This design was run with a modified .lib file in place of the original IHP SG13G2 PDK's. Gate delays, capacitances and power were changed (see the excerpt below), so these are not the results of the original IHP SG13G2. The PDK's .lef, .gds and wire RC files are unchanged.

### config.mk
export PLATFORM = ihp-sg13g2
export DESIGN_NAME = pong_match_ctrl_flat
export DESIGN_NICKNAME = d
export VERILOG_FILES = /design/src/rtl/pong_match_ctrl_if.sv /design/src/rtl/pong_match_ctrl.sv /design/src/flat_wrapper.sv
export SDC_FILE = /design/constraint.sdc
export NUM_CORES = 1
export LEC_CHECK = 0
export BUFFER_PORTS_ARGS = -buffer_cell sg13g2_buf_2
export CAP_MARGIN = 0
export CORE_MARGIN = 18
export CORE_UTILIZATION = 30
export CTS_BUF_LIST = sg13g2_buf_4 sg13g2_buf_8
export CTS_CLUSTER_SIZE = 7
export DETAILED_ROUTE_END_ITERATION = 12
export LIB_FILES = /design/modified/sg13g2_stdcell_typ_1p20V_25C.lib
export MAX_ROUTING_LAYER = Metal4
export PLACE_DENSITY_LB_ADDON = 0.25
export SYNTH_ARGS = -nofsm -noshare
export SYNTH_HDL_FRONTEND = slang
export SYNTH_SLANG_ARGS = --single-unit
### constraint.sdc
create_clock -name clk -period 3.8 [get_ports clk]
set_input_delay 0.38 -clock clk [delete_from_list [all_inputs] [get_ports clk]]
set_output_delay 0.38 -clock clk [all_outputs]
set_load 0.005 [all_outputs]
### src/rtl/pong_match_ctrl_if.sv
// Match-controller bus: game events from the playfield in, match status out to the overlay.
interface pong_match_ctrl_if;
  logic       frame_start;
  logic       start_btn;
  logic       ball_hit;
  logic       ball_miss;
  logic       game_run;
  logic       ball_serve;
  logic [7:0] score_bcd;
  logic [1:0] lives;
  logic       game_over;
  logic [2:0] state;

  modport master (
    output frame_start, start_btn, ball_hit, ball_miss,
    input  game_run, ball_serve, score_bcd, lives, game_over, state
  );

  modport slave (
    input  frame_start, start_btn, ball_hit, ball_miss,
    output game_run, ball_serve, score_bcd, lives, game_over, state
  );
endinterface

### src/rtl/pong_match_ctrl.sv
// Pong match sequencer: serve countdown, play, miss pause and game over,
// with BCD score and lives bookkeeping driven by frame_start-timed delays.
module pong_match_ctrl #(
  parameter int SERVE_FRAMES = 60,
  parameter int MISS_FRAMES  = 90,
  parameter int LIVES        = 3
) (
  input logic              clk,
  input logic              reset,
  pong_match_ctrl_if.slave bus
);
  // state | meaning
  // IDLE  | waiting for first start press
  // SERVE | ball recentred, counting down SERVE_FRAMES frames
  // PLAY  | ball moving, hits score, misses cost a life
  // MISS  | pause after a miss, counting down MISS_FRAMES frames
  // OVER  | no lives left, waiting for start press
  localparam logic [2:0] S_IDLE  = 3'd0;
  localparam logic [2:0] S_SERVE = 3'd1;
  localparam logic [2:0] S_PLAY  = 3'd2;
  localparam logic [2:0] S_MISS  = 3'd3;
  localparam logic [2:0] S_OVER  = 3'd4;

  localparam logic [7:0] SERVE_LOAD = 8'(SERVE_FRAMES);
  localparam logic [7:0] MISS_LOAD  = 8'(MISS_FRAMES);
  localparam logic [1:0] LIVES_INIT = 2'(LIVES);

  logic [2:0] state_q;
  logic [7:0] cnt_q;
  logic [7:0] score_q;
  logic [1:0] lives_q;
  logic       serve_q;
  logic       start_prev;
  logic       start_rise;
  logic [7:0] score_inc;

  assign start_rise = bus.start_btn & ~start_prev;

  // Saturating two-digit BCD increment.
  always_comb begin
    score_inc = score_q;
    if (score_q != 8'h99) begin
      if (score_q[3:0] == 4'd9) score_inc = {score_q[7:4] + 4'd1, 4'd0};
      else                      score_inc = {score_q[7:4], score_q[3:0] + 4'd1};
    end
  end

  always_ff @(posedge clk or posedge reset) begin
    if (reset) begin
      state_q    <= S_IDLE;
      cnt_q      <= 8'd0;
      score_q    <= 8'h00;
      lives_q    <= LIVES_INIT;
      serve_q    <= 1'b0;
      start_prev <= 1'b1;
    end else begin
      start_prev <= bus.start_btn;
      serve_q    <= 1'b0;
      case (state_q)
        S_IDLE, S_OVER: begin
          if (start_rise) begin
            state_q <= S_SERVE;
            score_q <= 8'h00;
            lives_q <= LIVES_INIT;
            cnt_q   <= SERVE_LOAD;
            serve_q <= 1'b1;
          end
        end
        S_SERVE: begin
          if (bus.frame_start) begin
            cnt_q <= cnt_q - 8'd1;
            if (cnt_q == 8'd1) state_q <= S_PLAY;
          end
        end
        S_PLAY: begin
          if (bus.ball_miss) begin
            lives_q <= lives_q - 2'd1;
            if (lives_q == 2'd1) begin
              state_q <= S_OVER;
            end else begin
              state_q <= S_MISS;
              cnt_q   <= MISS_LOAD;
            end
          end else if (bus.ball_hit) begin
            score_q <= score_inc;
          end
        end
        S_MISS: begin
          if (bus.frame_start) begin
            if (cnt_q == 8'd1) begin
              state_q <= S_SERVE;
              cnt_q   <= SERVE_LOAD;
              serve_q <= 1'b1;
            end else begin
              cnt_q <= cnt_q - 8'd1;
            end
          end
        end
        default: state_q <= S_IDLE;
      endcase
    end
  end

  assign bus.state      = state_q;
  assign bus.game_run   = (state_q == S_PLAY);
  assign bus.game_over  = (state_q == S_OVER);
  assign bus.ball_serve = serve_q;
  assign bus.score_bcd  = score_q;
  assign bus.lives      = lives_q;
endmodule

### src/flat_wrapper.sv
// flat-port wrapper written by rule: the top's interface ports become plain ports
module pong_match_ctrl_flat 
#(
  parameter int SERVE_FRAMES = 60,
  parameter int MISS_FRAMES  = 90,
  parameter int LIVES        = 3
)
  (clk, reset, bus_frame_start, bus_start_btn, bus_ball_hit, bus_ball_miss, bus_game_run, bus_ball_serve, bus_score_bcd, bus_lives, bus_game_over, bus_state);
  pong_match_ctrl_if bus_i ();
  input logic clk;
  input logic reset;
  input wire logic [$bits(bus_i.frame_start)-1:0] bus_frame_start;
  input wire logic [$bits(bus_i.start_btn)-1:0] bus_start_btn;
  input wire logic [$bits(bus_i.ball_hit)-1:0] bus_ball_hit;
  input wire logic [$bits(bus_i.ball_miss)-1:0] bus_ball_miss;
  output wire logic [$bits(bus_i.game_run)-1:0] bus_game_run;
  output wire logic [$bits(bus_i.ball_serve)-1:0] bus_ball_serve;
  output wire logic [$bits(bus_i.score_bcd)-1:0] bus_score_bcd;
  output wire logic [$bits(bus_i.lives)-1:0] bus_lives;
  output wire logic [$bits(bus_i.game_over)-1:0] bus_game_over;
  output wire logic [$bits(bus_i.state)-1:0] bus_state;
  assign bus_i.frame_start = bus_frame_start;
  assign bus_i.start_btn = bus_start_btn;
  assign bus_i.ball_hit = bus_ball_hit;
  assign bus_i.ball_miss = bus_ball_miss;
  assign bus_game_run = bus_i.game_run;
  assign bus_ball_serve = bus_i.ball_serve;
  assign bus_score_bcd = bus_i.score_bcd;
  assign bus_lives = bus_i.lives;
  assign bus_game_over = bus_i.game_over;
  assign bus_state = bus_i.state;
  pong_match_ctrl #(.SERVE_FRAMES(SERVE_FRAMES), .MISS_FRAMES(MISS_FRAMES), .LIVES(LIVES)) u_core (.clk(clk), .reset(reset), .bus(bus_i));
endmodule
### ihp-sg13g2_excerpts/config.mk
# Excerpt of ihp-sg13g2/config.mk
# The design's config.mk overrides what is set with ?=.
export DONT_USE_CELLS += \
sg13g2_lgcp_1 \
sg13g2_sighold \
sg13g2_slgcp_1 \
sg13g2_dfrbp_2
export CORE_MARGIN ?= 17.5
export PLACE_DENSITY ?= 0.65
export MIN_ROUTING_LAYER    ?= Metal2
export MAX_ROUTING_LAYER    ?= Metal5
### ihp-sg13g2_excerpts/tech.lef
# Excerpt of ihp-sg13g2/lef/sg13g2_tech.lef
LAYER Metal1
  TYPE ROUTING ;
  DIRECTION HORIZONTAL ;
  PITCH 0.42 ;
  WIDTH 0.16 ;
END Metal1
LAYER Metal2
  TYPE ROUTING ;
  DIRECTION VERTICAL ;
  PITCH 0.48 ;
  WIDTH 0.20 ;
END Metal2
LAYER Metal3
  TYPE ROUTING ;
  DIRECTION HORIZONTAL ;
  PITCH 0.42 ;
  WIDTH 0.20 ;
END Metal3
LAYER Metal4
  TYPE ROUTING ;
  DIRECTION VERTICAL ;
  PITCH 0.48 ;
  WIDTH 0.20 ;
END Metal4
LAYER Metal5
  TYPE ROUTING ;
  DIRECTION HORIZONTAL ;
  PITCH 0.42 ;
  WIDTH 0.20 ;
END Metal5
# Excerpt of ihp-sg13g2/lef/sg13g2_stdcell.lef
SITE CoreSite
  CLASS CORE ;
  SIZE 0.48 BY 3.78 ;
END CoreSite
### ihp-sg13g2_excerpts/setRC.tcl
# Excerpt of ihp-sg13g2/setRC.tcl
# kohm/um and pF/um, for estimates until the routed wires are extracted.
set_layer_rc -layer Metal2 -resistance 2.53519E-03 -capacitance 1.69121E-04
set_layer_rc -layer Metal3 -resistance 1.54329E-03 -capacitance 1.82832E-04
set_layer_rc -layer Metal4 -resistance 6.31424E-04 -capacitance 1.66454E-04
set_layer_rc -layer Metal5 -resistance 6.84051E-04 -capacitance 8.57431E-05
set_wire_rc -signal -resistance 2.07259E-03 -capacitance 1.73072E-04
set_wire_rc -clock -resistance 2.48603E-03 -capacitance 1.44812E-04
### ihp-sg13g2_excerpts/modified/cells.lib
/* modified .lib: these are not the original PDK's values */
/* Excerpt of the modified library that the flow read. It holds, for a selection of cell families,
   the type with the most total area after synthesis of the first run. It also covers part of the
   worst setup path after synthesis of the first run. Delay tables are given for some arcs of that
   path, cut to the rows and columns near its slews and loads. Of an arc's conditions, only those
   that set its delay on the path are kept. The other tables are samples, cut to their first index
   points. Everything else is left out. */
/* /design/modified/sg13g2_stdcell_typ_1p20V_25C.lib (modified) */
library (sg13g2_stdcell_typ_1p20V_25C) {
  delay_model : table_lookup;
  capacitive_load_unit (1,pf);
  leakage_power_unit : "1pW";
  time_unit : "1ns";
  voltage_unit : "1V";
  nom_voltage : 1.2;
  power_lut_template (POWER_7x7ds1) {
    variable_1 : input_transition_time;
    variable_2 : total_output_net_capacitance;
  }
  lu_table_template (TIMING_DELAY_7x7ds1) {
    variable_1 : input_net_transition;
    variable_2 : total_output_net_capacitance;
  }
  power_lut_template (passive_POWER_7x1ds1) {
    variable_1 : input_transition_time;
  }
  cell (sg13g2_a21o_1) {
    area : 12.7008;
    cell_leakage_power : 199.453;
    pin (X) {
      direction : "output";
      function : "((A1*A2)+B1)";
      max_capacitance : 0.3;
    }
    pin (A1) {
      direction : "input";
      capacitance : 0.00399484;
    }
    pin (A2) {
      direction : "input";
      capacitance : 0.00412679;
    }
    pin (B1) {
      direction : "input";
      capacitance : 0.0038685;
    }
  }
  cell (sg13g2_a22oi_1) {
    area : 10.8486;
    pin (Y) {
      direction : "output";
      function : "!((A1*A2)+(B1*B2))";
      max_capacitance : 0.3;
      timing () {
        related_pin : "A2";
        timing_sense : negative_unate;
        timing_type : combinational;
        when : "(A1 * B1)";
        cell_rise (TIMING_DELAY_7x7ds1) {
          index_1 ("0.0186, 0.0966");
          index_2 ("0.0234, 0.039");
          values ( \
            "0.236369, 0.34642", \
            "0.27792, 0.38865" \
          );
        }
      }
    }
    pin (A1) {
      direction : "input";
      capacitance : 0.00456231;
    }
    pin (A2) {
      direction : "input";
      capacitance : 0.00455066;
    }
    pin (B1) {
      direction : "input";
      capacitance : 0.00446567;
    }
    pin (B2) {
      direction : "input";
      capacitance : 0.00443262;
    }
  }
  cell (sg13g2_and2_1) {
    area : 9.072;
    cell_leakage_power : 132.106;
    pin (X) {
      direction : "output";
      function : "(A*B)";
      max_capacitance : 0.3;
      timing () {
        related_pin : "A";
        timing_sense : positive_unate;
        timing_type : combinational;
        cell_rise (TIMING_DELAY_7x7ds1) {
          index_1 ("0.0186, 0.0966, 0.174");
          index_2 ("0.001, 0.0234");
          values ( \
            "0.0596677, 0.121574", \
            "0.0886385, 0.151421", \
            "0.10765, 0.171176" \
          );
        }
      }
    }
    pin (A) {
      direction : "input";
      capacitance : 0.00246628;
    }
    pin (B) {
      direction : "input";
      capacitance : 0.00246004;
    }
  }
  cell (sg13g2_buf_8) {
    area : 23.5872;
    cell_leakage_power : 852.009;
    pin (X) {
      direction : "output";
      function : "A";
      max_capacitance : 2.4;
      timing () {
        related_pin : "A";
        timing_sense : positive_unate;
        timing_type : combinational;
        cell_rise (TIMING_DELAY_7x7ds1) {
          index_1 ("0.0186, 0.0966");
          index_2 ("0.001, 0.1872");
          values ( \
            "0.0715141, 0.16475", \
            "0.119908, 0.21465" \
          );
        }
      }
    }
    pin (A) {
      direction : "input";
      capacitance : 0.00976499;
    }
  }
  cell (sg13g2_dfrbpq_1) {
    area : 48.9888;
    cell_leakage_power : 536.042;
    pin (Q) {
      direction : "output";
      function : "IQ";
      max_capacitance : 0.3;
      timing () {
        related_pin : "CLK";
        timing_sense : non_unate;
        timing_type : rising_edge;
        cell_rise (TIMING_DELAY_7x7ds1) {
          index_1 ("0.0186, 0.0966, 0.174");
          index_2 ("0.001, 0.0234");
          values ( \
            "0.15006, 0.212694", \
            "0.186128, 0.249314", \
            "0.21077, 0.27384" \
          );
        }
      }
    }
    pin (CLK) {
      direction : "input";
      capacitance : 0.00299125;
      internal_power () {
        rise_power (passive_POWER_7x1ds1) {
          index_1 ("0.0186, 0.0966");
          values ( \
            "0.00740136, 0.00714254" \
          );
        }
      }
    }
    pin (D) {
      direction : "input";
      capacitance : 0.00153319;
    }
    pin (RESET_B) {
      direction : "input";
      capacitance : 0.00549359;
    }
    ff (IQ,IQN) {
      clear : "RESET_B'";
      clocked_on : "CLK";
      next_state : "D";
    }
  }
  cell (sg13g2_inv_1) {
    area : 5.4432;
    cell_leakage_power : 49.1425;
    pin (Y) {
      direction : "output";
      function : "!(A)";
      max_capacitance : 0.3;
      timing () {
        related_pin : "A";
        timing_sense : negative_unate;
        timing_type : combinational;
        cell_rise (TIMING_DELAY_7x7ds1) {
          index_1 ("0.0186, 0.0966");
          index_2 ("0.001, 0.0234, 0.039");
          values ( \
            "0.0203591, 0.0840479, 0.126856", \
            "0.0394351, 0.126105, 0.170619" \
          );
        }
      }
    }
    pin (A) {
      direction : "input";
      capacitance : 0.00407178;
    }
  }
  cell (sg13g2_mux2_1) {
    area : 18.144;
    cell_leakage_power : 337.484;
    pin (X) {
      direction : "output";
      function : "(!S*A0)+(S*A1)";
      max_capacitance : 0.3;
      timing () {
        related_pin : "A0";
        timing_sense : positive_unate;
        timing_type : combinational;
        cell_rise (TIMING_DELAY_7x7ds1) {
          index_1 ("0.0186, 0.0966, 0.174");
          index_2 ("0.001, 0.0234");
          values ( \
            "0.115866, 0.219437", \
            "0.16795, 0.272008", \
            "0.203392, 0.308761" \
          );
        }
      }
    }
    pin (A0) {
      direction : "input";
      capacitance : 0.00392058;
    }
    pin (A1) {
      direction : "input";
      capacitance : 0.0040673;
    }
    pin (S) {
      direction : "input";
      capacitance : 0.00712094;
    }
  }
  cell (sg13g2_nand2_1) {
    area : 7.2576;
    cell_leakage_power : 72.3086;
    pin (Y) {
      direction : "output";
      function : "!(A*B)";
      max_capacitance : 0.3;
      internal_power () {
        related_pin : "B";
        rise_power (POWER_7x7ds1) {
          index_1 ("0.0186, 0.0966");
          index_2 ("0.001, 0.0234");
          values ( \
            "0.00138107, 0.00148553", \
            "0.00127306, 0.00138915" \
          );
        }
      }
    }
    pin (A) {
      direction : "input";
      capacitance : 0.00415574;
    }
    pin (B) {
      direction : "input";
      capacitance : 0.00428849;
    }
  }
  cell (sg13g2_nand3_1) {
    area : 9.072;
    pin (Y) {
      direction : "output";
      function : "!(A*B*C)";
      max_capacitance : 0.3;
      timing () {
        related_pin : "C";
        timing_sense : negative_unate;
        timing_type : combinational;
        cell_fall (TIMING_DELAY_7x7ds1) {
          index_1 ("0.0186, 0.0966");
          index_2 ("0.001, 0.0234");
          values ( \
            "0.0554366, 0.186738", \
            "0.0804061, 0.21705" \
          );
        }
      }
    }
    pin (A) {
      direction : "input";
      capacitance : 0.00414687;
    }
    pin (B) {
      direction : "input";
      capacitance : 0.00433367;
    }
    pin (C) {
      direction : "input";
      capacitance : 0.00429;
    }
  }
  cell (sg13g2_nor2b_2) {
    area : 12.7008;
    pin (Y) {
      direction : "output";
      function : "!(A+!B_N)";
      max_capacitance : 0.6;
      timing () {
        related_pin : "B_N";
        timing_sense : positive_unate;
        timing_type : combinational;
        cell_rise (TIMING_DELAY_7x7ds1) {
          index_1 ("0.0186, 0.0966");
          index_2 ("0.001, 0.0468");
          values ( \
            "0.0887697, 0.2418", \
            "0.13174, 0.284904" \
          );
        }
      }
    }
    pin (A) {
      direction : "input";
      capacitance : 0.00601195;
    }
    pin (B_N) {
      direction : "input";
      capacitance : 0.0028413;
    }
  }
  cell (sg13g2_nor3_1) {
    area : 9.072;
    cell_leakage_power : 151.184;
    pin (Y) {
      direction : "output";
      function : "!(A+B+C)";
      max_capacitance : 0.3;
    }
    pin (A) {
      direction : "input";
      capacitance : 0.00319164;
    }
    pin (B) {
      direction : "input";
      capacitance : 0.0032036;
    }
    pin (C) {
      direction : "input";
      capacitance : 0.00307269;
    }
  }
  cell (sg13g2_o21ai_1) {
    area : 9.072;
    cell_leakage_power : 148.169;
    pin (Y) {
      direction : "output";
      function : "!((A1+A2)*B1)";
      max_capacitance : 0.3;
      timing () {
        related_pin : "B1";
        timing_sense : negative_unate;
        timing_type : combinational;
        when : "(!A1 * A2)";
        cell_fall (TIMING_DELAY_7x7ds1) {
          index_1 ("0.0186, 0.0966");
          index_2 ("0.001, 0.0234");
          values ( \
            "0.025342, 0.104099", \
            "0.0425945, 0.136871" \
          );
        }
      }
      internal_power () {
        related_pin : "B1";
        rise_power (POWER_7x7ds1) {
          index_1 ("0.0186, 0.0966");
          index_2 ("0.001, 0.0234");
          values ( \
            "0.00188149, 0.00245205", \
            "0.0017111, 0.00218983" \
          );
        }
      }
    }
    pin (A1) {
      direction : "input";
      capacitance : 0.00414701;
    }
    pin (A2) {
      direction : "input";
      capacitance : 0.00410894;
    }
    pin (B1) {
      direction : "input";
      capacitance : 0.00394784;
    }
  }
  cell (sg13g2_or2_1) {
    area : 9.072;
    cell_leakage_power : 108.001;
    pin (X) {
      direction : "output";
      function : "(A+B)";
      max_capacitance : 0.3;
      timing () {
        related_pin : "A";
        timing_sense : positive_unate;
        timing_type : combinational;
        cell_rise (TIMING_DELAY_7x7ds1) {
          index_1 ("0.0186, 0.0966, 0.174");
          index_2 ("0.001, 0.0234");
          values ( \
            "0.0884957, 0.192075", \
            "0.146843, 0.251244", \
            "0.18447, 0.290236" \
          );
        }
      }
    }
    pin (A) {
      direction : "input";
      capacitance : 0.00246875;
    }
    pin (B) {
      direction : "input";
      capacitance : 0.00229712;
    }
  }
  cell (sg13g2_xor2_1) {
    area : 14.5152;
    cell_leakage_power : 205.147;
    pin (X) {
      direction : "output";
      function : "(A^B)";
      max_capacitance : 0.3;
      timing () {
        related_pin : "A";
        timing_sense : non_unate;
        timing_type : combinational;
        cell_rise (TIMING_DELAY_7x7ds1) {
          index_1 ("0.0186, 0.0966, 0.174");
          index_2 ("0.001, 0.0234");
          values ( \
            "0.0546154, 0.17732", \
            "0.0812258, 0.208103", \
            "0.0975105, 0.234016" \
          );
        }
      }
    }
    pin (A) {
      direction : "input";
      capacitance : 0.00654961;
    }
    pin (B) {
      direction : "input";
      capacitance : 0.0058546;
    }
  }
}
# results with the modified .lib
# Word-level counts from Yosys, hierarchy flattened
# Index checks and enable logic that the tools add are counted.
# W data, S select, Z words.
# classes
n_addsub	4
n_eq_ne	19
n_mux	28
n_bitwise	2
reduce_logical	9
# op_table
operator	n
$mux W8	11
$pmux W8 S4	1
$mux W3	7
$reduce_and A6 Y1	3
$pmux W8 S2	1
$ne A2 B2 Y1 const B	6
$pmux W3 S4	1
$ne A2 B1 Y1 const B	5
$add A4 B1 Y4 const B	2
$eq A8 B1 Y1 const B	1
$ne A8 B8 Y1 const B	1
$sub A8 B1 Y8 const B	1
$eq A3 B2 Y1 const B	2
$reduce_and A5 Y1	1
$eq A4 B4 Y1 const B	1
$mux W2	2
$pmux W2 S2	1
$reduce_bool A4 Y1	1
$eq A3 B1 Y1 const B	1
$eq A3 B3 Y1 const B	1
$logic_not A3 Y1	1
$mux W1	3
$reduce_and A3 Y1	1
$eq A2 B1 Y1 const B	1
6 further kinds	6
# word_totals
register_bits	23
inputBits	6
output_inout_bits	16
elab_cells	69

# Depth between registers and ports, before layout
# Gate-level depths: netlist of the first run.
# depth
word_depth	6
depth_mapped	7
ltp_nobuf	6

# Worst setup path after synthesis of the first run
# Ideal clock, no wire load.
# synth_timing
path_type	input -> register
from	input port bus_ball_hit
to	register u_core.score_q[2], in the netlist u_core.bus.score_bcd[2]
setup_time_ns	0.116
arrival_time_ns	1.206
slack_ns	2.478
cell_stages	5
n_path_buf	0
cell_sequence	nor2b_2 -> nand3_1 -> a22oi_1 -> a21o_1 -> o21ai_1
# synth_via
elab_chain_len	2
# synth_lines
element	line	rtl
from (decl)	flat_wrapper.sv:14	input wire logic [$bits(bus_i.ball_hit)-1:0] bus_ball_hit;
$ne A2 B2 Y1 (no line)	n/a	
$reduce_and A5 Y1 (no line)	n/a	
to (signal assigned)	pong_match_ctrl.sv:85	score_q <= score_inc;
to (decl)	pong_match_ctrl.sv:30	logic [7:0] score_q;
# Every way passes these cells.
# A chain may end at the register's enable or synchronous reset.

# Worst setup path after layout of the first run
# layout_timing
from	register u_core.state_q[0], in the netlist u_core.bus.state[0]
to	output port bus_game_run
# layout_via
elab_chain_len	1
# layout_lines
element	line	rtl
from (decl)	pong_match_ctrl.sv:28	logic [2:0] state_q;
from (signal assigned)	pong_match_ctrl.sv:50	state_q <= S_IDLE;
from (signal assigned)	pong_match_ctrl.sv:62	state_q <= S_SERVE;
from (signal assigned)	pong_match_ctrl.sv:72	if (cnt_q == 8'd1) state_q <= S_PLAY;
$eq A3 B2 Y1	pong_match_ctrl.sv:105	assign bus.game_run = (state_q == S_PLAY);
to (decl)	flat_wrapper.sv:16	output wire logic [$bits(bus_i.game_run)-1:0] bus_game_run;
# Every way passes these cells.

# Use of the excerpt's cells after synthesis of the first run
# synth_cells_by_type
cell_type	n	total_area_um2
dfrbpq_1	23	1126.7
o21ai_1	18	163.3
nand2_1	20	145.2
a21o_1	7	88.9
nor3_1	9	81.6
and2_1	6	54.4
inv_1	10	54.4
nand3_1	6	54.4
a22oi_1	5	54.2
buf_8	2	47.2
nor2b_2	3	38.1
mux2_1	2	36.3
or2_1	2	18.1
xor2_1	1	14.5
other types (19)	59	631.4
total	173	2608.9

# Worst setup path after synthesis of the first run, arc by arc
# Ideal clock, no wire load.
# synth_launch
path_type	input -> register
port_arrival_ns	0.3800
# synth_path_arcs
cell_type	arc	edge_in_out	in_slew_ns	load_cap_pF	arc_delay_ns
nor2b_2	B_N->Y	rise->rise	0.0000	0.0089	0.1051
nand3_1	C->Y	rise->fall	0.0625	0.0069	0.1048
a22oi_1	A2->Y	fall->rise	0.0905	0.0324	0.3387
a21o_1	A1->X	rise->rise	0.3750	0.0041	0.2428
o21ai_1	B1->Y	rise->fall	0.0518	0.0015	0.0348
# synth_path_end
arrival_time_ns	1.2060
t_required_ns	3.6836
slack_ns	2.4775

# results with the modified .lib
==> results of run 1 <==
## kinds of logic (layout without fill, tap and decap cells)
logic type | after synthesis | in the layout
AO/OA/AOI/OAI | 42 | 42
XOR/XNOR | 1 | 1
buffers and inverters | 16 | 48
flip-flops | 23 | 23
multiplexers | 2 | 2
AND/OR/NAND/NOR | 89 | 89
## registers in the layout, summed over array words and instances (netlist names)
name                   cells
u_core.bus.state           3
u_core.bus.ball_serve      1
u_core.cnt_q               8
u_core.bus.lives           2
u_core.start_prev          1
u_core.bus.score_bcd       8
## stage by stage
step	instance area (um2)	setup WS [ns]
final	2870	1.92
after global routing	2870	1.79
after CTS	2870	1.92
after detailed placement	2790	2.08
after global placement	2790	2.09
after floorplan	2610	2.48
## metal layers
layer | vias up | routed length, um | global-route usage [%]
Metal2 | 616 | 2460 | 10.0
Metal3 | 11 | 2440 | 7.41
Metal4 | 0 | 42 | 0
Metal5 | - | 0 | -
Metal1 | 687 | - | -
## worst max-delay path, cell delays in order, from the launching register on
cell      delay [ns]
dfrbpq_1        0.27
buf_1           0.24
nor2b_2         0.11
nand2_1         0.16
inv_2           0.10
buf_1           0.21
buf_2           0.16
## Yosys cell counts, types with 4 or more instances
library cell  instances  area, um2
nand4_1               5       54.4
nand3_1               6       54.4
and2_1                6       54.4
dfrbpq_1             23       1130
nor4_1                4       43.5
inv_1                10       54.4
nor2_1                8       58.1
nor3_1                9       81.6
a21o_1                7       88.9
a22oi_1               5       54.2
a21oi_1               9       81.6
nand2_1              20        145
o21ai_1              18        163
nand2b_1             12        109
## worst paths after layout
kind,endpoint,cells past startpoint,slack (ns)
setup / recovery,bus_game_run,6,1.92
hold / removal,u_core.start_prev,2,0.26
setup reg to reg,u_core.cnt_q[6],8,2.06
hold reg to reg,u_core.cnt_q[5],2,0.30
max in group asynchronous,u_core.cnt_q[6],4,2.66
min in group asynchronous,u_core.start_prev,2,0.43
## cell type report
type	count	share of cell area (%)
Clock buffer	5	2.53
Clock inverter	1	0.190
Inverter	12	2.53
Multi-Input combinational cell	134	46.5
Sequential cell	23	39.3
Timing Repair Buffer	30	8.92
## power groups by stage
stage | logic, mW | clock network (mW) | registers (mW)
2_1_floorplan | 0.158 | 0 | 0.325
3_3_place_gp | 0.201 | 0 | 0.340
3_5_place_dp | 0.198 | 0 | 0.339
4_1_cts | 0.198 | 0.123 | 0.336
5_1_grt | 0.221 | 0.133 | 0.343
6_report | 0.197 | 0.120 | 0.335
==> impl_results.md, run 1 <==
- Clk pin slew, worst setup/hold paths: around 0.06 ns
- Die X: approximately 130 um
- Die Span Y: between 100 and 150 um
- Synth warnings: 1
- CP endpoint kind: output pin
- 1st-iter DRT viols: 70
- Total track usage: approximately 6.0%
- Synth Instances: 173
- RR Startpoint: u_core.bus.state[0]
- Max-Slew Margin vs Limit: between 70% and 80%
- Post-synthesis compound-gate area fraction: between 15 and 20%
- Port bufs: 21
- Most frequent cells in the layout: 23 x dfrbpq_1, 21 x buf_2, 20 x nand2_1
- FF/Latch Area: approximately 1100 um2
- #FFs+latches synth: 23
- I/O Pins: 22
- Antenna Nets Post-Route: 0
- Peak supply drop: approximately 1.4 mV
- Inserted Clock Buffers: 5
- Worst slew pin tran: 0.514 ns
- Sink Count: 23
- TAP cells: 0
- DRT Wirelength: 4.94 mm
- Proportion of synthesized area in mux cells: approximately 1.4%
- Most used DFF post-synth: dfrbpq_1
- Post-layout min period: 1.88 ns
- Pwr/cell area: 228 nW/um2
- Worst Path Required: about 3.4 ns
- WL/cell: between 20 and 25 um
- Postcts setup bufs: 0
- Power share of the combinational group: 30.2%
- First-pass DRT Iterations: 4
- Max Fclk: roughly 530 MHz
- Final worst path period share: 49.5%
- Area share of and/or/nand/nor cells after synthesis: between 30% and 40%
- Critical path origin: u_core.bus.state[0]
- Vias per inst: 6.41
- Share of cells above drive strength 1: between 20% and 30%
- Die area: between 15,000 and 20,000 um2
- Mapped Nets: 179
- Max Slew Vio Count: 0
- ANT cells: 0
- Vias in the first global route: 1,342
- Crit path max fanout: 8
- Netlist cell types: 33
- Hold WS: 0.260 ns
- Resized Gates After CTS: 0
- CTS tree: built
- Pwr Total: between 0.6 and 0.7 mW
- Startpoint types: flop
- CP Class: flop to output pin
- GRT Residual Overflow: 0
- Pleak: between 200 and 300 nW
- Pint: between 0.4 and 0.5 mW
- Outcome: complete, no violations
- Final HPWL DP: just under 4 mm
- WP data arrival: roughly 1.5 ns
- Sw Share: a little over a third
- Clock Path Buffers: 2
- Post-synthesis xor/xnor area fraction: less than 1%
- Initial antenna violation count: 0
- DRC: 0
- Hold WC Path Type: primary input to flop
- RSZ-0062 raised after global routing: no
- Layout Area Growth over Synthesis: 9.87%
- Pins over their fanout limit: 0
- Area of the mapped netlist: between 2000 and 3000 um2
- Area occupied by multi-input gates: around 1300 um2
- Final setup viols: 0
- Register area share after synthesis: around 43%
- Hold Startpoint: bus_start_btn
- Routability cong.: roughly 0.57
- Main combinational cell family by area after synthesis: simple AND/OR/NAND/NOR gates
- First-pass GRT wire length: between 7 and 8 mm
- Dpl cells: about 200
- H-tree Lvls: 2
- Final Core Density: around 34%
- Fin cells: 205
- Largest net degree at the start of global routing: 9
- Most common cell after layout, fill and taps aside: dfrbpq_1
- Sequential share of power: around 51%
- Final TNS setup: 0 ns
- Filler cells: a little under 600
- CTS Hold Buffers Added: 0
- Clock Latency Late Sink: 0.26 ns
- Fin. Hold Viols: 0
- Core Rows: 24
- Switching power total: roughly 0.23 mW
- Core ar.: ~8400 um2
- Clock share of power: between 10% and 20%
- Via Count: about 1.3k
- Layout Skew: ~0.0062 ns
- # nets final: approximately 210
- Max-cap violation count: 0
- Initial Util: between 30% and 40%
- Root Driver: buf_4
- Syn_area_per_cell: ~15 um2
Power figures use the tool's default switching activity.
==> run 2: changes to the inputs <==
==> constraint.sdc (replaced) <==
create_clock -name clk -period 1.9 [get_ports clk]
set_input_delay 0.19 -clock clk [delete_from_list [all_inputs] [get_ports clk]]
set_output_delay 0.19 -clock clk [all_outputs]
set_load 0.005 [all_outputs]
# results with the modified .lib
==> run 2 against run 1 <==
Combinational power increased by 100%. Cell count increased by 1.5%. Wire length increased by 2.0%. First-iteration DRC count decreased by 19%.
==> impl_results.md, run 2 (synthesis results as in run 1) <==
- Final setup viols: 0
- WL/cell: approximately 24 um
- Initial Util: between 30% and 40%
- Port bufs: 21
- Clk pin slew, worst setup/hold paths: roughly 0.060 ns
- Post-layout min period: between 1.5 and 2 ns
- Clock share of power: 18.4%
- DRT Wirelength: between 5 and 6 mm
- DRC: 0
- Via Count: between 1k and 1.5k
- CTS Hold Buffers Added: 0
- Routability cong.: 0.560
- # nets final: 215
- Worst slew pin tran: 0.465 ns
- CP cell instances: buf_1, nor2_2, nand2_2, a22oi_1, a21o_1, o21ai_1
- First-pass DRT Iterations: 4
- Worst Path Required: 2.05 ns
- Share of cells above drive strength 1: 20.7%
- Routed wl Metal3: about 2.4 mm
- Pins over their fanout limit: 0
- Resized Gates After CTS: 0
- Max Slew Vio Count: 0
- Most frequent cells in the layout: 23 x dfrbpq_1, 21 x buf_2, 20 x nand2_1
- I/O Pins: 22
- Routed wl Metal4: ~90 um
- Largest net degree at the start of global routing: 9
- Root Driver: buf_4
- Layout Skew: ~0.0037 ns
- Pwr/cell area: 455 nW/um2
- Die area: roughly 17,000 um2
- Outcome: complete, no violations
- Final worst path period share: 83.3%
- CTS tree: built
- Die X: approximately 130 um
- Vias per inst: around 6.3
- Delay-heaviest family, CP: compound AO/OA/AOI/OAI gates
- RSZ-0062 raised after global routing: no
- Sw Share: about a third
- 1st-iter DRT viols: 57
- Core ar.: about 8400 um2
- Switching power total: ~0.46 mW
- Fin. Hold Viols: 0
- First-pass GRT wire length: approximately 8.6 mm
- Hold WC Path Type: primary input to flop
- GRT Residual Overflow: 0
- Sequential share of power: between 50% and 60%
- H-tree Lvls: 2
- Max-Slew Margin vs Limit: approximately 80%
- Max Fclk: around 630 MHz
- Buf+Inv Stages, Crit Path: 1
- Die Span Y: between 100 and 150 um
- Final HPWL DP: between 3 and 4 mm
- Pint: approximately 0.85 mW
- Power share of the combinational group: a little under a third
- Initial antenna violation count: 0
- Clock Path Buffers: 2
- Clock Latency Late Sink: ~0.26 ns
- Final TNS setup: 0 ns
- Total track usage: under 10%
- CP endpoint kind: flop
- Antenna Nets Post-Route: 0
- Max-cap violation count: 0
- Startpoint types: flop
- Most common cell after layout, fill and taps aside: dfrbpq_1
- CP Class: flop to flop
- Core Rows: 24
- TAP cells: 0
- WP data arrival: roughly 1.7 ns
- Inserted Clock Buffers: 5
- Layout Area Growth over Synthesis: 10.7%
- Fin cells: about 210
- Crit path max fanout: 7
- CP max-delay cell: a22oi_1
- ANT cells: 0
- Slowest Stage Delay on Critical Path: 0.40 ns
- Dpl cells: between 200 and 250
- Sink Count: 23
- DRT Metal2 WL: around 2.6 mm
- Postcts setup bufs: 0
- Peak supply drop: about 4.8 mV
- Vias in the first global route: between 1k and 1.5k
- Pleak: approximately 270 nW
[run 2: cell count changes in the layout (fill, tap and decap cells not counted)]
cell | previous run | this run
buf_1 | 9 | 12
[run 2: worst reg2reg max path, stage delays in order (launching register included)]
cell      delay (ns)
dfrbpq_1        0.23
buf_1           0.18
nor2_2          0.22
nand2_2         0.14
a22oi_1         0.40
a21o_1          0.27
o21ai_1         0.04
[run 2: path summary, 6_finish.rpt]
kind	start	end	slack, ns	depth (start not counted)
setup / recovery	u_core.bus.state[1]	u_core.bus.score_bcd[4]	0.32	6
hold / removal	bus_start_btn	u_core.start_prev	0.07	2
setup reg to reg	u_core.bus.state[1]	u_core.bus.score_bcd[4]	0.32	6
hold reg to reg	u_core.cnt_q[5]	u_core.cnt_q[5]	0.30	2
max in group asynchronous	reset	u_core.bus.score_bcd[4]	1.23	3
min in group asynchronous	reset	u_core.cnt_q[2]	0.25	2
[run 2: metal layers]
layer | GRT usage [%] | vias to the layer above | share of wire, %
Metal4 | 0.201 | 0 | 1.8
Metal2 | 10.6 | 592 | 51
Metal3 | 7.78 | 18 | 48
Metal1 | - | 692 | -
Metal5 | - | - | 0
[run 2: area by class of cell]
class | instances | area (um2)
Multi-Input combinational cell | 134 | 1330
Inverter | 12 | 72.6
Clock inverter | 1 | 5.44
Sequential cell | 23 | 1130
Fill cell | 576 | 5520
Timing Repair Buffer | 33 | 278
Clock buffer | 5 | 72.6
[run 2: stage by stage]
step / worst slack [ns] / power (mW) / hold WS, ns / utilization, % / instance area [um2]
after global placement: 0.317 / 1.08 / 0.269 / 33.4 / 2810
after CTS: 0.328 / 1.33 / 0.0653 / 34.4 / 2890
after floorplan: 0.666 / 0.966 / 0.240 / - / 2610
final: 0.317 / 1.32 / 0.0719 / 34.4 / 2890
after global routing: 0.220 / 1.41 / 0.0653 / 34.4 / 2890
after detailed placement: 0.341 / 1.08 / 0.279 / 33.4 / 2810
[run 2: power by group through the flow]
stage,registers (mW),clock network [mW],logic [mW]
after floorplan,0.650,0,0.316
after global placement,0.682,0,0.402
after detailed placement,0.681,0,0.399
after CTS,0.673,0.251,0.401
after global routing,0.691,0.270,0.454
final,0.673,0.242,0.400
==> run 3: changes to the inputs <==
--- a/config.mk
+++ b/config.mk
@@ -5,6 +5,7 @@
 export SDC_FILE = /design/constraint.sdc
 export NUM_CORES = 1
 export LEC_CHECK = 0
+export ABC_AREA = 1
 export BUFFER_PORTS_ARGS = -buffer_cell sg13g2_buf_2
 export CAP_MARGIN = 0
 export CORE_MARGIN = 18
==> constraint.sdc (replaced) <==
create_clock -name clk -period 1.55 [get_ports clk]
set_input_delay 0.155 -clock clk [delete_from_list [all_inputs] [get_ports clk]]
set_output_delay 0.155 -clock clk [all_outputs]
set_load 0.005 [all_outputs]
# results with the modified .lib
==> run 3 against run 2 <==
Register-to-register slack worse by 0.05 ns. Clock-buffer cell count unchanged. Combinational power is 110% higher.
==> impl_results.md, run 3 <==
- Initial antenna violation count: 0
- Post-layout min period: roughly 1.4 ns
- Area of the mapped netlist: 2520 um2
- Top cells by area, synth: dfrbpq_1 45%, nand2_1 12%, o21ai_1 9.4%
- First-pass GRT wire length: 7.24 mm
- Area occupied by multi-input gates: around 1200 um2
- H-tree Lvls: 2
- Synth Instances: about 190
- RSZ-0062 raised after global routing: no
- Buf+Inv Stages, Crit Path: 3
- Synth cell count leaders: 42 x nand2_1, 26 x inv_1, 26 x o21ai_1
- Sink Count: 23
- Largest net degree at the start of global routing: 9
- Total track usage: ~5.6%
- Pleak: approximately 270 nW
- Fin cells: ~220
- Syn_area_per_cell: ~13 um2
- CP cell instances: nor2_2, nand2_1, inv_2, buf_2, buf_2
- Layout Area Growth over Synthesis: 10.6%
- Initial Util: between 30% and 40%
- Inserted Clock Buffers: 5
- Endpoint, Worst Hold: u_core.start_prev
- Via Count: ~1.2k
- Most used DFF post-synth: dfrbpq_1
- Mapped Nets: roughly 200
- Vias per inst: roughly 5.4
- Die X: roughly 130 um
- Max-cap violation count: 0
- WP data arrival: 1.20 ns
- Max Fclk: between 700 and 800 MHz
- Most common cell after layout, fill and taps aside: nand2_1
- DRT Wirelength: roughly 4.2 mm
- TAP cells: 0
- Worst reg2reg setup slack: 0.27 ns
- Final HPWL DP: between 3 and 4 mm
- CP max-delay cell: dfrbpq_1
- Hold depth: 2
- Final TNS setup: 0 ns
- Startpoint types: flop
- Final setup viols: 0
- Die Span Y: roughly 130 um
- R2R cell count: 7
- Routability cong.: around 0.6
- Share of cells above drive strength 1: 16.0%
- CP Class: flop to output pin
- ANT cells: 0
- Final Core Density: approximately 34%
- RR Endpoint: u_core.cnt_q[5]
- Outcome: complete, no violations
- Max-Slew Margin vs Limit: a little under 90%
- Routed wl Metal3: 2.00 mm
- CTS tree: built
- DRT Metal2 WL: between 2 and 2.5 mm
- Pwr/cell area: 710 nW/um2
- Peak supply drop: approximately 6.6 mV
- RR Startpoint: u_core.bus.state[2]
- Dpl cells: ~210
- Layout Skew: approximately 0.0084 ns
- Worst path most repeated cell: buf_2
- Worst Path Required: 1.39 ns
- Die area: between 15,000 and 20,000 um2
- DRC: 0
- Post-synth top area share: ~45%
- Vias in the first global route: 1,298
- Netlist cell types: 22
- CP endpoint kind: output pin
- Port bufs: 21
- Root Driver: buf_4
- Slowest Stage Delay on Critical Path: 0.24 ns
- Clock Latency Late Sink: 0.26 ns
- Final worst path period share: a little under 90%
- Top-count cell post-synth: nand2_1
- Register area share after synthesis: between 40 and 50%
- Synth warnings: 1
- CTS Hold Buffers Added: 0
- Fin. Hold Viols: 0
- Worst slew pin tran: 0.304 ns
- Hold Startpoint: bus_start_btn
- Core ar.: 8270 um2
- Crit path max fanout: 8
- Clk pin slew, worst setup/hold paths: roughly 0.060 ns
- Area leader, netlist: dfrbpq_1
- Antenna Nets Post-Route: 0
- GRT Residual Overflow: 0
- Hold WC Path Type: primary input to flop
- Most frequent cells in the layout: 42 x nand2_1, 26 x inv_1, 26 x o21ai_1
- First-pass DRT Iterations: 4
- WL/cell: 19.1 um
- FF/Latch Area: about 1100 um2
- Routed wl Metal4: 19 um
- # nets final: about 230
- Delay-heaviest family, CP: buffers and inverters
- I/O Pins: 22
- Clock Path Buffers: 2
- Pins over their fanout limit: 0
- Max Slew Vio Count: 0
- Core Rows: 24
- Filler cells: around 560
- 1st-iter DRT viols: 34
- #FFs+latches synth: 23
==> run 3: repair_timing <==
action | 4_1_cts | 5_1_grt
hold endpoints to repair | 0 | 0
setup buffers | 0 | 1
resized for setup | 0 | 2
endpoints found under the setup margin | 0 | 5
==> run 3: power breakdown <==
group | switching, mW | internal, mW
sequential | 0.126 | 0.697
clock | 0.143 | 0.155
combinational | 0.542 | 0.317
total | 0.811 | 1.17
==> run 3: how the worst max path moves through the flow <==
stage	from	end	slack, ns	cells past startpoint
3_3_place_gp	u_core.bus.state[2]	u_core.bus.score_bcd[5]	0.20	5
2_1_floorplan	u_core.bus.state[1]	u_core.cnt_q[7]	0.43	7
6_report	u_core.bus.state[2]	bus_game_run	0.20	5
4_1_cts	u_core.bus.state[2]	bus_game_run	0.05	5
5_1_grt	u_core.bus.state[2]	bus_game_run	0.05	5
3_5_place_dp	u_core.bus.state[2]	u_core.bus.score_bcd[5]	0.16	5
==> run 3: per-stage QoR <==
| step | setup slack, ns | total power, mW | area [um2] | hold WS (ns) |
|---|---|---|---|---|
| after detailed placement | 0.159 | 1.68 | 2690 | 0.281 |
| final | 0.196 | 1.98 | 2790 | 0.0430 |
| after global placement | 0.204 | 1.69 | 2690 | 0.283 |
| after floorplan | 0.431 | 1.51 | 2520 | 0.216 |
| after CTS | 0.0495 | 1.98 | 2770 | 0.0372 |
| after global routing | 0.0516 | 2.16 | 2790 | 0.0357 |
==> run 3: final cells by class <==
cell class	count	share of cell area, %
multi-input cells	134	42.1
flip-flops and latches	23	40.4
repair buffers	28	8.97
inverters	28	5.79
clock buffers	5	2.60
clock inverters	1	0.195
==> run 3: kinds of logic after synthesis <==
family | share of synthesized area [%]
DFF | 44.7
xor gates and xnor gates | 4.60
buffers and inverters | 8.78
and+or+nand+nor | 31.4
AOI/OAI and AO/OA | 10.6
==> run 3: per-layer routing <==
layer,part of all wire (%),track usage [%]
Metal2,52,9.14
Metal3,48,7.16
Metal4,0.45,0
Metal5,0,-
